==> src/rtl/matrix_pop_ctrl_if.sv <==
// Handshake bundle between matrix_pop_ctrl, its matrix FIFO and the downstream consumer.
// err is present only when MATRIX_POP_TIMEOUT_EN is defined.
interface matrix_pop_ctrl_if #(
    parameter int unsigned DATA_WIDTH = 8
);
    logic                  start;
    logic [3:0]            N;
    logic                  fifo_empty;
    logic [DATA_WIDTH-1:0] fifo_data;
    logic                  pop;
    logic [DATA_WIDTH-1:0] out_data;
    logic                  out_valid;
    logic                  out_ready;
    logic                  busy;
    logic                  done;
    logic [3:0]            count;
`ifdef MATRIX_POP_TIMEOUT_EN
    logic                  err;
`endif

    modport master (
        output start, N, fifo_empty, fifo_data, out_ready,
`ifdef MATRIX_POP_TIMEOUT_EN
        input  err,
`endif
        input  pop, out_data, out_valid, busy, done, count
    );

    modport slave (
        input  start, N, fifo_empty, fifo_data, out_ready,
`ifdef MATRIX_POP_TIMEOUT_EN
        output err,
`endif
        output pop, out_data, out_valid, busy, done, count
    );
endinterface

==> src/rtl/matrix_pop_ctrl.sv <==
// Reads one N-element vector from the matrix FIFO and hands it downstream element by element.
// Optional empty-FIFO timeout with err pulse when MATRIX_POP_TIMEOUT_EN is defined.
module matrix_pop_ctrl #(
    parameter int unsigned DATA_WIDTH = 8,
    parameter int unsigned TO_CYCLES  = 255
) (
    input  logic             clk,
    input  logic             rst,
    matrix_pop_ctrl_if.slave bus
);
    localparam int unsigned CNT_W = 4;

    typedef enum logic [2:0] {
        IDLE,
        POP,
        CAPT,
        OUT,
        DONE
    } state_t;

    state_t                state;
    state_t                state_next;
    logic [CNT_W-1:0]      n_q;
    logic [CNT_W-1:0]      count_q;
    logic [CNT_W-1:0]      count_inc_c;
    logic [DATA_WIDTH-1:0] out_data_q;
    logic                  out_valid_q;
    logic                  busy_q;
    logic                  done_q;
    logic                  accept_c;
    logic                  handshake_c;

`ifdef MATRIX_POP_TIMEOUT_EN
    localparam int unsigned TO_W = (TO_CYCLES > 1) ? $clog2(TO_CYCLES) : 1;

    logic [TO_W-1:0] to_cnt_q;
    logic            timeout_c;
    logic            err_q;
`endif

    always_ff @(posedge clk or negedge rst) begin
        if (!rst) begin
            state <= IDLE;
        end else begin
            state <= state_next;
        end
    end

    always_comb begin
        state_next  = state;
        accept_c    = 1'b0;
        handshake_c = 1'b0;
        count_inc_c = count_q + CNT_W'(1);
`ifdef MATRIX_POP_TIMEOUT_EN
        timeout_c   = 1'b0;
`endif
        case (state)
            IDLE: begin
                if (bus.start) begin
                    accept_c   = 1'b1;
                    state_next = (bus.N == '0) ? DONE : POP;
                end
            end
            POP: begin
                if (!bus.fifo_empty) begin
                    state_next = CAPT;
                end
`ifdef MATRIX_POP_TIMEOUT_EN
                else if (to_cnt_q == TO_W'(TO_CYCLES - 1)) begin
                    timeout_c  = 1'b1;
                    state_next = IDLE;
                end
`endif
            end
            CAPT: state_next = OUT;
            OUT: begin
                if (bus.out_ready) begin
                    handshake_c = 1'b1;
                    state_next  = (count_inc_c == n_q) ? DONE : POP;
                end
            end
            DONE:    state_next = IDLE;
            default: state_next = IDLE;
        endcase
    end

    // Status flags are registered from the next state so they line up with the state register.
    always_ff @(posedge clk or negedge rst) begin
        if (!rst) begin
            n_q         <= '0;
            count_q     <= '0;
            out_data_q  <= '0;
            out_valid_q <= 1'b0;
            busy_q      <= 1'b0;
            done_q      <= 1'b0;
        end else begin
            busy_q      <= (state_next != IDLE);
            done_q      <= (state_next == DONE);
            out_valid_q <= (state_next == OUT);
            if (accept_c) begin
                n_q     <= bus.N;
                count_q <= '0;
            end else if (handshake_c) begin
                count_q <= count_inc_c;
            end
            if (state == CAPT) begin
                out_data_q <= bus.fifo_data;
            end
        end
    end

`ifdef MATRIX_POP_TIMEOUT_EN
    // Counts consecutive empty cycles spent in POP; cleared by any other cycle.
    always_ff @(posedge clk or negedge rst) begin
        if (!rst) begin
            to_cnt_q <= '0;
            err_q    <= 1'b0;
        end else begin
            err_q <= timeout_c;
            if ((state == POP) && bus.fifo_empty && !timeout_c) begin
                to_cnt_q <= to_cnt_q + TO_W'(1);
            end else begin
                to_cnt_q <= '0;
            end
        end
    end

    assign bus.err = err_q;
`endif

    // The FIFO read strobe must be combinational so the read lands in the same cycle.
    assign bus.pop       = (state == POP) && !bus.fifo_empty;
    assign bus.out_data  = out_data_q;
    assign bus.out_valid = out_valid_q;
    assign bus.busy      = busy_q;
    assign bus.done      = done_q;
    assign bus.count     = count_q;
endmodule
==> src/flat_wrapper.sv <==
// flat-port wrapper written by rule: the top's interface ports become plain ports
module matrix_pop_ctrl_flat 
#(
    parameter int unsigned DATA_WIDTH = 8,
    parameter int unsigned TO_CYCLES  = 255
)
  (clk, rst, bus_start, bus_N, bus_fifo_empty, bus_fifo_data, bus_out_ready, bus_pop, bus_out_data, bus_out_valid, bus_busy, bus_done, bus_count);
  matrix_pop_ctrl_if #(.DATA_WIDTH(DATA_WIDTH)) bus_i ();
  input  logic clk;
  input  logic rst;
  input wire logic [$bits(bus_i.start)-1:0] bus_start;
  input wire logic [$bits(bus_i.N)-1:0] bus_N;
  input wire logic [$bits(bus_i.fifo_empty)-1:0] bus_fifo_empty;
  input wire logic [$bits(bus_i.fifo_data)-1:0] bus_fifo_data;
  input wire logic [$bits(bus_i.out_ready)-1:0] bus_out_ready;
  output wire logic [$bits(bus_i.pop)-1:0] bus_pop;
  output wire logic [$bits(bus_i.out_data)-1:0] bus_out_data;
  output wire logic [$bits(bus_i.out_valid)-1:0] bus_out_valid;
  output wire logic [$bits(bus_i.busy)-1:0] bus_busy;
  output wire logic [$bits(bus_i.done)-1:0] bus_done;
  output wire logic [$bits(bus_i.count)-1:0] bus_count;
  assign bus_i.start = bus_start;
  assign bus_i.N = bus_N;
  assign bus_i.fifo_empty = bus_fifo_empty;
  assign bus_i.fifo_data = bus_fifo_data;
  assign bus_i.out_ready = bus_out_ready;
  assign bus_pop = bus_i.pop;
  assign bus_out_data = bus_i.out_data;
  assign bus_out_valid = bus_i.out_valid;
  assign bus_busy = bus_i.busy;
  assign bus_done = bus_i.done;
  assign bus_count = bus_i.count;
  matrix_pop_ctrl #(.DATA_WIDTH(DATA_WIDTH), .TO_CYCLES(TO_CYCLES)) u_core (.clk(clk), .rst(rst), .bus(bus_i));
endmodule
==> config.mk <==
export PLATFORM = ihp-sg13g2
export DESIGN_NAME = matrix_pop_ctrl_flat
export DESIGN_NICKNAME = d
export VERILOG_FILES = /design/src/rtl/matrix_pop_ctrl_if.sv /design/src/rtl/matrix_pop_ctrl.sv /design/src/flat_wrapper.sv
export SDC_FILE = /design/constraint.sdc
export NUM_CORES = 1
export LEC_CHECK = 0
export ABC_AREA = 1
export BUFFER_PORTS_ARGS = -buffer_cell sg13g2_buf_2
export CORE_ASPECT_RATIO = 0.8
export CORE_MARGIN = 30
export CORE_UTILIZATION = 25
export CTS_CLUSTER_SIZE = 5
export DETAILED_ROUTE_END_ITERATION = 12
export SETUP_SLACK_MARGIN = 0.02
export SLEW_MARGIN = 20
export SYNTH_ARGS = -nofsm -noshare
export SYNTH_HDL_FRONTEND = slang
export SYNTH_SLANG_ARGS = --single-unit
==> constraint.sdc <==
create_clock -name clk -period 2.4 [get_ports clk]
set_input_delay 0.12 -clock clk [delete_from_list [all_inputs] [get_ports clk]]
set_output_delay 0.12 -clock clk [all_outputs]
set_load 0.01 [all_outputs]
==> results of run 1 <==
-- state kept, by name, summed over array words and instances, names as in the netlist --
name and cells:
u_core.bus.busy 1, u_core.bus.count 4, u_core.bus.done 1, u_core.bus.out_data 8
u_core.bus.out_valid 1, u_core.n_q 4, u_core.state 2
-- final timing paths --
check                      slack, ps  cells past startpoint                     end                start
setup / recovery                1370                      8         u_core.bus.busy  u_core.bus.count[0]
hold / removal                   120                      3           u_core.n_q[2]             bus_N[2]
setup reg to reg                1370                      8         u_core.bus.busy  u_core.bus.count[0]
hold reg to reg                  310                      2           u_core.n_q[3]        u_core.n_q[3]
max in group asynchronous       1860                      3  u_core.bus.out_data[6]                  rst
min in group asynchronous        130                      1    u_core.bus.out_valid                  rst
-- worst register-to-register path: cells and delay by family (launching register included) --
kind,cells,stage delay (ps)
AO/OA/AOI/OAI,1,50
flip-flops,1,270
AND/OR/NAND/NOR,7,600
-- cell type report --
type / instances / area [um^2]
Inverter: 15 / 83.46
Multi-Input combinational cell: 65 / 664.1
Fill cell: 489 / 4957
Clock buffer: 5 / 72.58
Clock inverter: 3 / 16.33
Timing Repair Buffer: 37 / 326.6
Sequential cell: 21 / 1029
-- cell families (layout without fill, tap and decap cells) --
group,count (synthesis),after routing
buffers and inverters,17,60
AO/OA/AOI/OAI,11,11
AND/OR/NAND/NOR,45,45
XOR/XNOR,1,1
flip-flops,21,21
multiplexers,8,8
-- layout by cell type (no fill, tap or decap), drive strengths merged --
cell,netlist,layout
xor2,1,1
inv,15,18
dfrbpq,21,21
nand2b,3,3
nor2b,2,2
nor2,7,7
a21oi,6,6
o21ai,5,5
nor4,2,2
nand3,8,8
buf,2,42
nand4,1,1
nand3b,1,1
nor3,2,2
nand2,19,19
mux2,8,8
-- power breakdown --
| group | internal (mW) | total, mW | switching, mW |
|---|---|---|---|
| clock | 0.0804 | 0.156 | 0.0752 |
| sequential | 0.679 | 0.739 | 0.0596 |
| combinational | 0.197 | 0.394 | 0.197 |
| total | 0.956 | 1.29 | 0.332 |
-- metal layers --
| layer | wire length [um] | track usage [%] | part of all wire [%] |
|---|---|---|---|
| Metal4 | 5 | 0 | 0.14 |
| Metal5 | 0 | 0 | 0 |
| Metal3 | 1851 | 4.595 | 51 |
| Metal2 | 1802 | 5.134 | 49 |
==> results.rst, run 1 <==
.. list-table::
   :header-rows: 1

   * - Metric
     - Value
   * - Run status
     - complete, no violations
   * - Post-Synthesis Cells
     - 103
   * - Period utilization
     - 42.80%
   * - CTS-repair resized insts
     - 0
   * - Number of buffers inserted by port buffering
     - 32
   * - Number of distinct library cell variants in the gate-level netlist after synthesis
     - 22
   * - Rows
     - 20
   * - Cell total after placement
     - 138
   * - CP Data Arrival Time
     - 1100 ps
   * - Via count of the first global-routing pass
     - approximately 850
   * - Final hold viol count
     - 0
   * - Top cell by count, worst path
     - sg13g2_nand2_1
   * - H-Tree Depth
     - 2
   * - Routed len/inst
     - roughly 25 um
   * - Number of warning messages in the yosys log
     - 1
   * - Highest-delay cell along the critical path
     - sg13g2_dfrbpq_1
   * - Die extent in x
     - around 160 um
   * - Cell-by-cell trace of the critical path
     - nand3_1 -> nand2_1 -> nand3_1 -> nand2_1 -> nand2_2 -> nor2_1 -> a21oi_2 -> nand2_1
   * - Pin count of the biggest net entering global routing
     - 9
   * - Most used standard cell by instance count after synthesis
     - sg13g2_dfrbpq_1
   * - Final weighted congestion in routability-driven placement
     - roughly 0.54
   * - Sum of negative setup slack
     - 0 ps
   * - Final core utilization
     - between 30% and 40%
   * - CP bufs+invs
     - 0
   * - Cell Pwr Density
     - just under 600 mW/mm^2
   * - Worst Path Max Fanout
     - 6
   * - Synth area leaders
     - sg13g2_dfrbpq_1 (57%), sg13g2_mux2_1 (8.0%), sg13g2_nand2_1 (5.2%)
   * - Worst slack at placement
     - 1370 ps
   * - Fin nets
     - ~160
   * - Via count of the routed design
     - ~770
   * - Number of nets in the synthesized netlist
     - 120
   * - Cell accounting for the most synthesized area
     - sg13g2_dfrbpq_1
   * - Setup Fix Bufs, Post-CTS
     - 0
   * - Boundary Pins
     - 33
   * - Transition time at the pin with the least slew margin
     - 233.0 ps
   * - Number of max-fanout violations in the final report
     - 0
   * - Yosys top cell area share
     - between 50% and 60%
   * - Library cell used as clock root buffer
     - sg13g2_buf_4
   * - Wirelength, routed
     - approximately 3700 um
   * - Register bit count reported by yosys
     - 21
   * - Data required, critical path
     - between 2000 and 2500 ps
   * - Power, Total
     - 1.288 mW
   * - Achievable clock frequency
     - approximately 1000 MHz
   * - Largest family of logic cells by synthesized area
     - simple AND/OR/NAND/NOR gates
   * - Worst stage delay on the critical path
     - roughly 270 ps
   * - First-pass GRT wire length
     - around 5300 um
   * - DRC
     - 0
   * - Minimum period implied by the final worst setup slack
     - 1027 ps
   * - Worst IR drop on VDD
     - 0.006630 V
   * - Family with the most delay on the worst path
     - simple AND/OR/NAND/NOR gates
   * - Post-detailed-placement half-perimeter wirelength
     - ~3200 um
   * - Buffer depth of the longest clock path
     - 2
   * - Unrepaired setup endpoints after global routing
     - false
   * - Later-pin clock latency in the skew report
     - approximately 190 ps
   * - Type of the most critical hold path
     - in2reg
   * - Worst setup SP type
     - flip-flop
   * - Portion of netlist area occupied by mux cells
     - approximately 8.0%
   * - Inserted Clock Buffers
     - 5
   * - Main synth FF type
     - sg13g2_dfrbpq_1
   * - Effective utilization at floorplan
     - 25.30%
   * - Clk pin slew, worst setup/hold paths
     - roughly 40 ps
   * - Number of sinks on the clock net
     - 21
   * - Residual overflow from global routing
     - 0
   * - Most frequent cells after synthesis
     - sg13g2_dfrbpq_1 (21), sg13g2_inv_1 (14), sg13g2_nand2_1 (13), sg13g2_mux2_1 (8), sg13g2_nand3_1 (8)
   * - Xor-xnor portion of the synthesized cell area
     - less than 1%
   * - Hold-fix buffer count after cts
     - 0
   * - Leakage
     - 318.7 nW
   * - Pre-Repair DR Iteration Count
     - 4
   * - Initial antenna violation count
     - 0
   * - GRT Overall Usage
     - under 10%
   * - Post-route setup slack
     - 1373 ps
   * - Core Box Area
     - 0.007149 mm^2
   * - Simple-gate area share of the yosys netlist
     - about 22%
   * - Post-Route Hold Slack
     - ~120 ps
   * - Final antenna-violating net count
     - 0
   * - Clock tree from TritonCTS
     - built
   * - Number of diodes
     - 0
   * - Die H
     - roughly 140 um
   * - Element type at the critical path end
     - flip-flop
   * - Post-DP Area
     - roughly 0.0021 mm^2
   * - Total die area
     - about 0.021 mm^2
   * - WS Path Type
     - reg2reg
   * - Finished Layout Cells
     - 146
   * - Number of tap cells added at floorplan
     - 0
   * - Compound-cell area share of the yosys netlist
     - under 10%
   * - Final setup vio count
     - 0
   * - Via-per-instance ratio
     - roughly 5.3
   * - Mean instance size in the synthesized netlist
     - around 18 um^2
   * - Count of max-cap constraint violations
     - 0
   * - Sequential element share of the synthesized area
     - roughly 57%
   * - Iteration-0 DRC count of the detailed router
     - 11
   * - Number of pins exceeding their max-slew limit in the final report
     - 0
   * - Worst slew slack as a fraction of its limit
     - between 90% and 100%
   * - Cell area after layout
     - 0.002192 mm^2
   * - Mapped cell area
     - approximately 0.0018 mm^2
   * - Syn-to-layout area delta
     - 21.16%
   * - Worst-case clock skew
     - between 4 and 5 ps
   * - Fraction of layout instances using a drive strength above 1
     - roughly a third
Power figures use the tool's default switching activity.
==> run 2: changes to the inputs <==
- ABC_AREA: 1 -> 0
- clock period: 2.4 -> 1 ns (I/O delays scaled with it)
==> run 2 against run 1 <==
Count of clock-buffer cells in the layout unchanged. Non-clock buffer count increased by 9. Critical endpoint unchanged. Design area increased by 3.2%. Largest power group unchanged. Fmax increased by 5.2%. Clock skew increased by 1.6 ps. Synthesized cell count decreased by 17%. Highest routed layer unchanged. Via count increased by 1.6%.
==> results.rst, run 2 <==
.. list-table::
   :header-rows: 1

   * - Metric
     - Value
   * - H-Tree Depth
     - 2 (unchanged)
   * - GRT Overall Usage
     - 2.713% (+0.29 points)
   * - Final core utilization
     - 33.66% (+3.0 points)
   * - Mapped cell area
     - 0.001774 mm^2 (-1.9%)
   * - Most frequent cells after synthesis
     - sg13g2_dfrbpq_1 (21), sg13g2_mux2_1 (12), sg13g2_nor2_1 (8), sg13g2_xnor2_1 (5), sg13g2_nand2_1 (4)
   * - DRC
     - 0 (unchanged)
   * - Die extent in x
     - 154.2 um (-0.59%)
   * - CP bufs+invs
     - 1 (+1)
   * - Metal2 layer wirelength in the final routing
     - 2526 um (+40%)
   * - Largest register FFs
     - 8 (unchanged)
   * - Die H
     - 135.4 um (-0.54%)
   * - Minimum period implied by the final worst setup slack
     - 976.5 ps (-50.56 ps)
   * - Final antenna-violating net count
     - 0 (unchanged)
   * - Number of distinct library cell variants in the gate-level netlist after synthesis
     - 26 (+18%)
   * - Number of nets in the synthesized netlist
     - 103 (-14%)
   * - Number of pins exceeding their max-slew limit in the final report
     - 0 (unchanged)
   * - Period utilization
     - 97.65% (+55 points)
   * - Mean instance size in the synthesized netlist
     - 20.63 um^2 (+17%)
   * - Wirelength, routed
     - 4156 um (+14%)
   * - Power, Total
     - 3.282 mW (+150%)
   * - Reg power frac
     - 56.6% (-0.7 points)
   * - Worst-case clock skew
     - 5.830 ps (+1.562 ps)
   * - Fraction of layout instances using a drive strength above 1
     - 34.31% (+2.1 points)
   * - Post-detailed-placement half-perimeter wirelength
     - 3333 um (+5.7%)
   * - Number of diodes
     - 0 (unchanged)
   * - Most used standard cell by instance count after synthesis
     - sg13g2_dfrbpq_1
   * - Length of routed Metal3 wiring
     - 1542 um (-17%)
   * - Rows
     - 19 (-5.0%)
   * - Effective utilization at floorplan
     - 26.40% (+1.1 points)
   * - Synth area leaders
     - sg13g2_dfrbpq_1 (58%), sg13g2_mux2_1 (12%), sg13g2_xnor2_1 (4.1%)
   * - Boundary Pins
     - 33 (unchanged)
   * - Core Box Area
     - 0.006722 mm^2 (-6.0%)
   * - Total die area
     - 0.02087 mm^2 (-1.1%)
   * - Hold-fix buffer count after cts
     - 0 (unchanged)
   * - Library cell used as clock root buffer
     - sg13g2_buf_4
   * - First-pass GRT wire length
     - 5925 um (+12%)
   * - Post-Route Hold Slack
     - 49.69 ps (-66.40 ps)
   * - Leakage
     - 291.3 nW (-8.6%)
   * - Worst Path Max Fanout
     - 3 (-3)
   * - Achievable clock frequency
     - 1024 MHz (+5.2%)
   * - Via count of the first global-routing pass
     - 846 (+0.12%)
   * - Number of warning messages in the yosys log
     - 1 (unchanged)
   * - Worst slack at placement
     - 27.22 ps (-1342 ps)
   * - Worst setup SP type
     - flip-flop
   * - Sequential element share of the synthesized area
     - 57.98% (+1.1 points)
   * - Clock tree from TritonCTS
     - built
   * - Worst stage delay on the critical path
     - 190 ps (-80 ps)
   * - Inserted Clock Buffers
     - 5 (unchanged)
   * - Post-Synthesis Cells
     - 86 (-17%)
   * - Buffer depth of the longest clock path
     - 2 (unchanged)
   * - Count of max-cap constraint violations
     - 0 (unchanged)
   * - Internal power
     - 2.434 mW (+150%)
   * - Final setup vio count
     - 0 (unchanged)
   * - Power share of the combinational group
     - 31.7% (+1.1 points)
   * - Worst Min Path Start
     - bus_fifo_data[1]
   * - Yosys top cell area share
     - 57.98% (+1.1 points)
   * - Number of tap cells added at floorplan
     - 0 (unchanged)
   * - Via-per-instance ratio
     - 5.737 (+8.2%)
   * - Unrepaired setup endpoints after global routing
     - true
   * - Switching share of power
     - 25.84% (+0.082 points)
   * - Run status
     - complete, no violations
   * - Highest-delay cell along the critical path
     - sg13g2_dfrbpq_2
   * - Syn-to-layout area delta
     - 27.51%
   * - Worst IR drop on VDD
     - 0.006262 V (-5.5%)
   * - Iteration-0 DRC count of the detailed router
     - 22 (+11)
   * - Main synth FF type
     - sg13g2_dfrbpq_1
   * - Routed wl Metal4
     - 87 um (+1600%)
   * - Number of buffers inserted by port buffering
     - 32 (unchanged)
   * - Sw Pwr
     - 0.8482 mW (+160%)
   * - Cell Pwr Density
     - 1451 mW/mm^2 (+150%)
   * - Commonest non-fill, non-tap cells in the layout
     - sg13g2_buf_2 (32), sg13g2_dfrbpq_1 (16), sg13g2_buf_1 (14)
   * - Pre-Repair DR Iteration Count
     - 4 (unchanged)
   * - Cell accounting for the most synthesized area
     - sg13g2_dfrbpq_1
   * - Data required, critical path
     - 1060 ps (-1410 ps)
   * - Number of sinks on the clock net
     - 21 (unchanged)
   * - Type of the most critical hold path
     - in2reg
   * - Commonest non-fill, non-tap cell in the layout
     - sg13g2_buf_2
   * - Later-pin clock latency in the skew report
     - 190 ps (about the same)
   * - Final hold viol count
     - 0 (unchanged)
   * - WS Path Type
     - reg2reg
   * - Clock network fraction of total power
     - 11.7% (-0.4 points)
   * - Setup slack of the most critical reg-to-reg path
     - 20 ps (-1350 ps)
   * - Number of max-fanout violations in the final report
     - 0 (unchanged)
   * - Final weighted congestion in routability-driven placement
     - 0.4791 (-11%)
   * - Pin count of the biggest net entering global routing
     - 9 (unchanged)
   * - Initial antenna violation count
     - 0 (unchanged)
   * - R2R Path Start
     - u_core.n_q[2]
   * - Post-route setup slack
     - 23.45 ps (-1349 ps)
   * - Worst slew slack as a fraction of its limit
     - 90.73% (about the same)
   * - Family with the most delay on the worst path
     - compound AO/OA/AOI/OAI gates
   * - Via count of the routed design
     - 786 (+1.6%)
   * - CP Data Arrival Time
     - 1030 ps (-70 ps)
   * - Transition time at the pin with the least slew margin
     - 232.3 ps (-0.7071 ps)
   * - Residual overflow from global routing
     - 0 (unchanged)
   * - Clk pin slew, worst setup/hold paths
     - 40 ps (about the same)
   * - Fin nets
     - 153 (-5.6%)
   * - Cell-by-cell trace of the critical path
     - xnor2_1 -> buf_1 -> nor4_2 -> a221oi_1 -> o21ai_1 -> nand4_1
   * - Crit path from
     - u_core.n_q[2]
   * - Routed len/inst
     - 30.34 um (+21%)
   * - Register bit count reported by yosys
     - 21 (unchanged)
   * - Highest metal layer with signal wires
     - Metal4
   * - Element type at the critical path end
     - flip-flop
[run 2: cell count changes after synthesis, sizes merged, moves of 3 or more]
cell / change
nand3: -5
a21oi: -4
nand2: -15
mux2: +4
o21ai: -3
xnor2: +5
inv: -12
[run 2: final timing paths]
kind / depth (start not counted) / endpoint
max in group asynchronous: 2 / u_core.bus.done
worst min-delay path: 2 / u_core.bus.out_data[1]
worst max-delay path: 6 / u_core.bus.busy
worst min register to register: 1 / u_core.bus.out_data[0]
min in group asynchronous: 1 / u_core.bus.out_data[0]
worst max register to register: 6 / u_core.bus.busy
[run 2: final cells by class]
type	instances	area (um^2)
Sequential cell	21	1038
Inverter	3	18.14
Clock inverter	3	16.33
Clock buffer	5	72.58
Timing Repair Buffer	46	391.9
Multi-Input combinational cell	59	725.8
Fill cell	432	4460
[run 2: what timing repair did]
action                     4_1_cts  5_1_grt
setup endpoints to repair        0        7
gates resized for setup          0        9
setup buffers                    0        5
hold endpoints to repair         0        0
[run 2: cell families after synthesis]
logic type | count (synthesis) | share of synthesized area [%]
flops | 21 | 57.98
buf+inv | 6 | 2.352
simple gates | 34 | 18.10
xor+xnor | 7 | 5.726
compound gates | 6 | 3.579
mux | 12 | 12.27
[run 2: power by group through the flow]
stage | Clock (mW) | Combinational [mW] | Sequential [mW]
2_1_floorplan | 0 | 0.568 | 1.85
3_3_place_gp | 0 | 0.972 | 1.83
3_5_place_dp | 0 | 0.981 | 1.85
4_1_cts | 0.399 | 0.991 | 1.83
5_1_grt | 0.428 | 1.14 | 1.89
6_report | 0.383 | 1.04 | 1.86
[run 2: per-layer routing]
| layer | vias up | track usage, % |
|---|---|---|
| Metal3 | 19 | 3.840 |
| Metal1 | 414 | - |
| Metal4 | 0 | 0 |
| Metal5 | - | 0 |
| Metal2 | 353 | 7.489 |
[run 2: stage by stage]
stage	TNS, ps	instance area [um^2]	instances
2_1_floorplan	0	1774	86
3_5_place_dp	0	2105	124
6_report	0	2263	137
5_1_grt	-127.4	2263	137
4_1_cts	0	2194	132
3_3_place_gp	0	2105	124
